### config.mk
export PLATFORM = asap7
export DESIGN_NAME = instr_issue_unit
export DESIGN_NICKNAME = d
export VERILOG_FILES = /design/src/rtl/instr_issue_unit.sv
export SDC_FILE = /design/constraint.sdc
export NUM_CORES = 1
export LEC_CHECK = 0
export BUFFER_PORTS_ARGS = -buffer_cell BUFx2_ASAP7_75t_R
export CORE_MARGIN = 1
export CORE_UTILIZATION = 35
export CORNER = BC
export CTS_CLUSTER_SIZE = 30
export DETAILED_ROUTE_END_ITERATION = 12
export HOLD_SLACK_MARGIN = 2.0
export PLACE_DENSITY_LB_ADDON = 0.08
export SYNTH_ARGS = -nofsm -noshare
export SYNTH_HDL_FRONTEND = slang
export SYNTH_SLANG_ARGS = --single-unit
export TNS_END_PERCENT = 10
### constraint.sdc
# times in ps, capacitances in fF
create_clock -name clk -period 540 [get_ports clk]
set_input_delay 108 -clock clk [delete_from_list [all_inputs] [get_ports clk]]
set_output_delay 108 -clock clk [all_outputs]
set_load 2 [all_outputs]
### src/rtl/instr_issue_unit.sv
// instr_issue_unit: program store plus sequencer that feeds one instruction per clock to the 512-bit register processor
// Ports:
//   clk, rst (async, active-low)        clock and reset
//   prog_we, prog_addr, prog_data       program store write port (honoured only in IDLE/DONE)
//   start                               begin a run from address 0
//   stall                               freeze sequencing and emit WAIT
//   instruction                         registered instruction to the processor
//   pc                                  address of the next word to fetch
//   busy, done, err                     run in progress, run finished, sticky reserved-opcode flag
module instr_issue_unit #(
    parameter int IW        = 13,
    parameter int DEPTH     = 32,
    parameter int AW        = 5,
    parameter int LOAD_WAIT = 1
) (
    input  logic          clk,
    input  logic          rst,
    input  logic          prog_we,
    input  logic [AW-1:0] prog_addr,
    input  logic [IW-1:0] prog_data,
    input  logic          start,
    input  logic          stall,
    output logic [IW-1:0] instruction,
    output logic [AW-1:0] pc,
    output logic          busy,
    output logic          done,
    output logic          err
);
    localparam logic [IW-1:0] NOP = IW'(1);
    typedef enum logic [1:0] {S_IDLE, S_ISSUE, S_WAIT, S_DONE} state_t;
    state_t state, state_nx;
    logic [IW-1:0] mem [DEPTH];
    logic [IW-1:0] word, instr_nx;
    logic [AW-1:0] pc_nx;
    logic [2:0] op, cnt, cnt_nx;
    logic busy_nx, done_nx, err_nx, last, last_nx, at_end, is_load;
    assign word    = mem[pc];
    assign op      = word[IW-1:IW-3];
    assign at_end  = pc == AW'(DEPTH-1);
    assign is_load = op[2:1] == 2'b10 && LOAD_WAIT > 0;
    always_ff @(posedge clk)
        if (prog_we && (state == S_IDLE || state == S_DONE)) mem[prog_addr] <= prog_data;
    always_comb begin
        state_nx = state;
        instr_nx = NOP;
        pc_nx    = pc;
        cnt_nx   = cnt;
        busy_nx  = busy;
        done_nx  = done;
        err_nx   = err;
        last_nx  = last;
        case (state)
            S_IDLE, S_DONE:
                if (start) begin
                    state_nx = S_ISSUE;
                    pc_nx    = '0;
                    busy_nx  = 1'b1;
                    done_nx  = 1'b0;
                    err_nx   = 1'b0;
                    last_nx  = 1'b0;
                end
            S_ISSUE:
                if (!stall) begin
                    if (op == 3'b111) begin
                        state_nx = S_DONE;
                        busy_nx  = 1'b0;
                        done_nx  = 1'b1;
                    end else begin
                        if (op[2:1] == 2'b01) err_nx = 1'b1;
                        else instr_nx = word;
                        // pc saturates on the last word; the end flag finishes the run instead of wrapping
                        pc_nx   = at_end ? pc : pc + 1'b1;
                        last_nx = at_end;
                        if (is_load) begin
                            cnt_nx   = 3'(LOAD_WAIT);
                            state_nx = S_WAIT;
                        end else if (at_end) begin
                            state_nx = S_DONE;
                            busy_nx  = 1'b0;
                            done_nx  = 1'b1;
                        end
                    end
                end
            S_WAIT:
                if (!stall) begin
                    cnt_nx = cnt - 1'b1;
                    if (cnt == 3'd1) begin
                        state_nx = last ? S_DONE : S_ISSUE;
                        busy_nx  = !last;
                        done_nx  = last;
                    end
                end
            default: ;
        endcase
    end
    always_ff @(posedge clk or negedge rst)
        if (!rst) begin
            state       <= S_IDLE;
            instruction <= NOP;
            pc          <= '0;
            cnt         <= '0;
            busy        <= 1'b0;
            done        <= 1'b0;
            err         <= 1'b0;
            last        <= 1'b0;
        end else begin
            state       <= state_nx;
            instruction <= instr_nx;
            pc          <= pc_nx;
            cnt         <= cnt_nx;
            busy        <= busy_nx;
            done        <= done_nx;
            err         <= err_nx;
            last        <= last_nx;
        end
endmodule

==> results.json, run 1 <==
{
  "synth_compound_area_frac": 0.245,
  "hold_viol": 0,
  "yosys.cell_count.top_type": "AO21x1",
  "cap_violations": 0,
  "dr.max_layer_used": "M5",
  "synth-simple-area-share": 0.242,
  "dr.pass1.iters": 5,
  "wl_m4_um": 435,
  "synth.top_cell.area_share": 0.401,
  "clk_path_buf_depth": 3,
  "m2_length_um": 3440,
  "drive_above_1_share": 0.184,
  "place_hpwl_um": 4360,
  "syn-instance-count": 2413,
  "synth_area_leaders": "DFFHQNx1 (40%), AO21x1 (13%), NOR2x1 (11%)",
  "crit_path_end_kind": "flip-flop",
  "cts.sinks": 443,
  "h-tree-depth": 1,
  "via_count": 20000,
  "timing.final.crit_period_ps": 394,
  "holdBufCountCts": 0,
  "ys_ff_latch": 443,
  "cts_resized": 0,
  "clk_latency_ps": 75,
  "rsz0062_at_grt": "false",
  "dp.cells": 2570,
  "die_h_um": 31.4,
  "drc": 0,
  "finClkSkew_ps": 7.97,
  "fmax_ghz": 2.54,
  "antenna_left": 0,
  "relSlewSlack": -0.0228,
  "synthAdderAreaFrac": 0,
  "grt_pass1_wl_um": 10800,
  "root_buffer": "BUFx8",
  "io_pins": 44,
  "start_util": 0.354,
  "syn_area_um2": 303,
  "slew_violations": 21,
  "synth_comb_area_leader": "compound AO/OA/AOI/OAI gates",
  "setup_viol_count_final": 0,
  "vias_per_cell": 7.67,
  "cp_slowest_cell": "BUFx3",
  "holdWs_ps": 38.8,
  "cts_setup_buffers": 0,
  "path_max_fanout": 105,
  "crit_chain": "BUFx6f > BUFx3 > OA211x2 > OR3x1 > OA211x2 > OR3x1 > AND3x1",
  "synthToLayoutAreaGrowth_pct": 2.73,
  "hp-class": "flip-flop to flip-flop",
  "cts_buffers": 25,
  "status": "complete, but fails checks",
  "synth_cell_types": 32,
  "synthTopCellsByCount": "AO21x1 (440), DFFHQNx1 (416), NOR2x1 (371)",
  "power.total_w": 0.00602,
  "ir_worst_vdd_v": 0.00351,
  "synthArstFlopShare": 0.0609,
  "nets": 2349,
  "yosys.area.top_type": "DFFHQNx1",
  "diodes": 0,
  "die_w_um": 31.4,
  "violations": "slew limit",
  "clk_pin_slew_ps": 14,
  "gp_congestion": 0.556,
  "synth-seq-area-share": 0.435,
  "yosysWarnings": 1,
  "rows": 108,
  "grt_overflow": 0,
  "finalSetupTns_ps": 0,
  "period_share": 0.730,
  "cts_tree": "built",
  "drt-total-wl_um": 7350,
  "avgRoutedWirePerCell_um": 2.81,
  "initialDrtViolationCount": 470,
  "p_leak_nw": 185,
  "cellPowerDensity_mw_per_mm2": 19400,
  "cp_slowest_stage_delay_ps": 79,
  "worst_slew_pin_slew_ps": 327,
  "start_kind": "flip-flop",
  "final_cells": 2612,
  "layout_setup_ws_ps": 146,
  "grt_pass1_vias": 17500,
  "grt_start_max_net_pins": 112,
  "arrival_ps": 461,
  "synthFlopType": "DFFHQNx1",
  "synth-xor-area-share": 0.000530,
  "io_buffers": 43,
  "path_class": "flip-flop to flip-flop",
  "grt_usage": 0.0871,
  "m3_length_um": 3310,
  "die_area_um2": 986,
  "coreArea_um2": 855,
  "pre_cts_ws_ps": 185,
  "syn_area_per_cell_um2": 0.125,
  "required_ps": 607
}
==> power by group <==
part | leakage (nW) | total, W | switching, W | internal (W)
registers | 62.0 | 0.00273 | 0.000434 | 0.00230
clock network | 9.25 | 0.000923 | 0.000452 | 0.000471
logic | 114 | 0.00237 | 0.00102 | 0.00135
total | 185 | 0.00602 | 0.00191 | 0.00412
==> final timing paths <==
| check | slack (ps) | end | cells after the start | startpoint |
|---|---|---|---|---|
| worst max-delay path | 146 | instruction[7]$_DFF_PN0_ | 7 | pc[0]$_DFFE_PN0P_ |
| min in group asynchronous | 47 | pc[1]$_DFFE_PN0P_ | 1 | rst |
| worst max register to register | 146 | instruction[7]$_DFF_PN0_ | 7 | pc[0]$_DFFE_PN0P_ |
| max in group asynchronous | 438 | instruction[0]$_DFF_PN1_ | 1 | rst |
| worst min-delay path | 39 | last$_DFFE_PN0P_ | 1 | last$_DFFE_PN0P_ |
| worst min register to register | 39 | last$_DFFE_PN0P_ | 1 | last$_DFFE_PN0P_ |
==> cell families after synthesis <==
kind of cell	after synthesis
flops	443
simple gates	834
xor+xnor	1
buf+inv	397
compound gates	737
other cells	1
==> critical path, delay by kind of cell, from the launching register on <==
family / cells / cell delay [ps]
and+or+nand+nor: 3 / 54
AOI/OAI and AO/OA: 2 / 71
DFF: 1 / 61
buffers and inverters: 2 / 110
==> stage by stage <==
stage	instance area [µm²]	util
after floorplan	304	-
after global placement	301	0.352
after detailed placement	301	0.352
after CTS	311	0.364
after global routing	311	0.364
final	311	0.364
==> sequential cells by signal, summed over array words and instances, names as in the netlist <==
signal,cells
instruction,13
mem,416
err,1
state,2
busy,1
cnt,3
last,1
done,1
pc,5
==> final cells by class <==
| class | count | area [µm²] |
|---|---|---|
| Tie cell | 27 | 1.18 |
| Tap cell | 271 | 7.90 |
| Fill cell | 4156 | 544 |
| Clock buffer | 33 | 8.89 |
| Timing Repair Buffer | 57 | 4.53 |
| Sequential cell | 443 | 132 |
| Inverter | 200 | 8.76 |
| Clock inverter | 9 | 0.656 |
| Multi-Input combinational cell | 1572 | 147 |
==> routing by layer <==
| layer | vias up | GRT usage |
|---|---|---|
| M3 | 771 | 0.166 |
| M1 | 7788 | - |
| M5 | 0 | 0.0150 |
| M6 | 0 | 0 |
| M4 | 70 | 0.0154 |
| M7 | - | 0 |
| M2 | 11400 | 0.228 |
==> placed cells by master, fill, tap and decap left out, drive strengths merged, types with 10 or more instances in the layout <==
cell / netlist / layout
INV: 200 / 209
TIEHI: 1 / 27
OA211: 168 / 168
AO21: 440 / 440
OR3: 104 / 104
NOR2: 371 / 371
OAI21: 10 / 10
DFFASRHQN: 27 / 27
NAND2: 217 / 217
AND2: 78 / 78
OA21: 80 / 80
AOI221: 15 / 15
AND3: 59 / 59
DFFHQN: 416 / 416
BUF: 197 / 90
Note: power is estimated with default switching activity, not from simulation.
==> inputs of run 2 (changes only) <==
- clock period: 540 -> 390 ps (I/O delays scaled with it)
==> run 2 against run 1 <==
- critical path type unchanged
- non-clock buffer count up 19
- die area unchanged
- the run now ends clean
- via count up 0.67%
- core utilization up 0.30 points
==> results.json, run 2 (same netlist as run 1, synthesis figures left out) <==
{
  "status": "completed",
  "coreArea_um2": 855,
  "grt_pass1_wl_um": 10800,
  "clk_path_buf_depth": 3,
  "start_util": 0.354,
  "start_kind": "flip-flop",
  "timing.final.crit_period_ps": 357,
  "arrival_ps": 420,
  "grt_overflow": 0,
  "path_max_fanout": 61,
  "hold_viol": 0,
  "avgRoutedWirePerCell_um": 2.84,
  "cap_violations": 0,
  "cts_resized": 0,
  "p_leak_nw": 188,
  "gp_congestion": 0.555,
  "grt_usage": 0.0883,
  "fin_util": 0.367,
  "fmax_ghz": 2.80,
  "final_cells": 2634,
  "mostFrequentLayoutCell": "AO21x1",
  "fillers": 4170,
  "holdBufCountCts": 0,
  "ir_worst_vdd_v": 0.00522,
  "root_buffer": "BUFx8",
  "largest_reg_flops": 416,
  "cts.sinks": 443,
  "clk_latency_ps": 76,
  "regMostFlops": "mem",
  "slew_violations": 0,
  "cellPowerDensity_mw_per_mm2": 26700,
  "setup_viol_count_final": 0,
  "period_share": 0.916,
  "finalSetupTns_ps": 0,
  "relSlewSlack": 0.436,
  "antenna_left": 0,
  "io_pins": 44,
  "wl_m4_um": 470,
  "nets": 2368,
  "layout_setup_ws_ps": 32.9,
  "grt_pass1_vias": 17400,
  "rsz0062_at_grt": "false",
  "diodes": 0,
  "path_class": "flip-flop to flip-flop",
  "drt-total-wl_um": 7490,
  "crit_chain": "BUFx6f > BUFx3 > OA211x2 > OR3x1 > AND3x1 > OR3x1 > NAND2x1 > NAND2x1",
  "synthToLayoutAreaGrowth_pct": 3.58,
  "cp_slowest_stage_delay_ps": 52,
  "clk_pin_slew_ps": 14,
  "via_count": 20200,
  "drive_above_1_share": 0.191,
  "cts_buffers": 25,
  "die_area_um2": 986,
  "place_hpwl_um": 4550,
  "h-tree-depth": 1,
  "vias_per_cell": 7.65,
  "hp-class": "input pin to async pin",
  "dr.pass1.iters": 4,
  "grt_start_max_net_pins": 81,
  "top_regs": "mem (416), instruction (13), pc (5)",
  "crit_path_end_kind": "flip-flop",
  "regToRegSetupSlack_ps": 33,
  "die_w_um": 31.4,
  "initialDrtViolationCount": 414,
  "reg2reg_depth": 8,
  "drc": 0,
  "io_buffers": 43,
  "m3_length_um": 3460,
  "pre_cts_ws_ps": 81.8,
  "cts_tree": "built",
  "worst_slew_pin_slew_ps": 180,
  "die_h_um": 31.4,
  "finClkSkew_ps": 9.76,
  "dp.cells": 2589,
  "cp_slowest_cell": "BUFx3",
  "rows": 108,
  "cts_setup_buffers": 0,
  "power.total_w": 0.00838,
  "required_ps": 453,
  "m2_length_um": 3470,
  "final_cell_mix": "AO21x1 (440), DFFHQNx1 (416), NOR2x1 (371), NAND2x1 (217), INVx1 (200)"
}
==> run 2: cell types whose count changed in the layout (fill, tap and decap cells not counted), sizes merged <==
cell     delta
INV         -2
BUF        +23
CKINVDC     +1
==> run 2: final timing paths <==
kind,startpoint,to
max,pc[0]$_DFFE_PN0P_,instruction[0]$_DFF_PN1_
min,rst,busy$_DFFE_PN0P_
max reg2reg,pc[0]$_DFFE_PN0P_,instruction[0]$_DFF_PN1_
min reg2reg,last$_DFFE_PN0P_,last$_DFFE_PN0P_
max in group asynchronous,rst,instruction[0]$_DFF_PN1_
min in group clk,start,err$_DFFE_PN0P_
==> run 2: report_power, final <==
group	switching [W]	internal, W
clock	0.000637	0.000680
combinational	0.00140	0.00186
sequential	0.000616	0.00318
==> run 2: stage by stage <==
| stage | hold WS (ps) | instance area (µm²) |
|---|---|---|
| final | 17.5 | 313 |
| after global routing | 15.2 | 313 |
| after CTS | 13.2 | 313 |
| after detailed placement | 40.6 | 303 |
| after global placement | 39.7 | 303 |
| after floorplan | 37.3 | 304 |
==> run 2: layout make-up <==
cell class	count	area, µm²	share of cell area
clock buffer	37	9.40	0.0300
clock inverter	8	0.875	0.00279
inverter	200	8.76	0.0280
multi-input combinational	1572	147	0.470
sequential	443	132	0.420
tap	271	7.90	0.0252
tie	27	1.18	0.00377
timing repair buffer	76	6.37	0.0203
==> run 2: worst max-delay path, delay by kind of cell, from the launching register on <==
| kind | cells | cell delay, ps |
|---|---|---|
| buf+inv | 2 | 79 |
| simple gates | 5 | 87 |
| flops | 1 | 51 |
| compound gates | 1 | 50 |
==> run 2: metal layers <==
metal / share of wire / vias up / GRT usage
M7: 0 / - / 0
M6: 0 / 0 / 0
M5: 0.013 / 0 / 0.0101
M4: 0.063 / 62 / 0.0158
M3: 0.46 / 749 / 0.173
M2: 0.46 / 11500 / 0.230
M1: - / 7829 / -
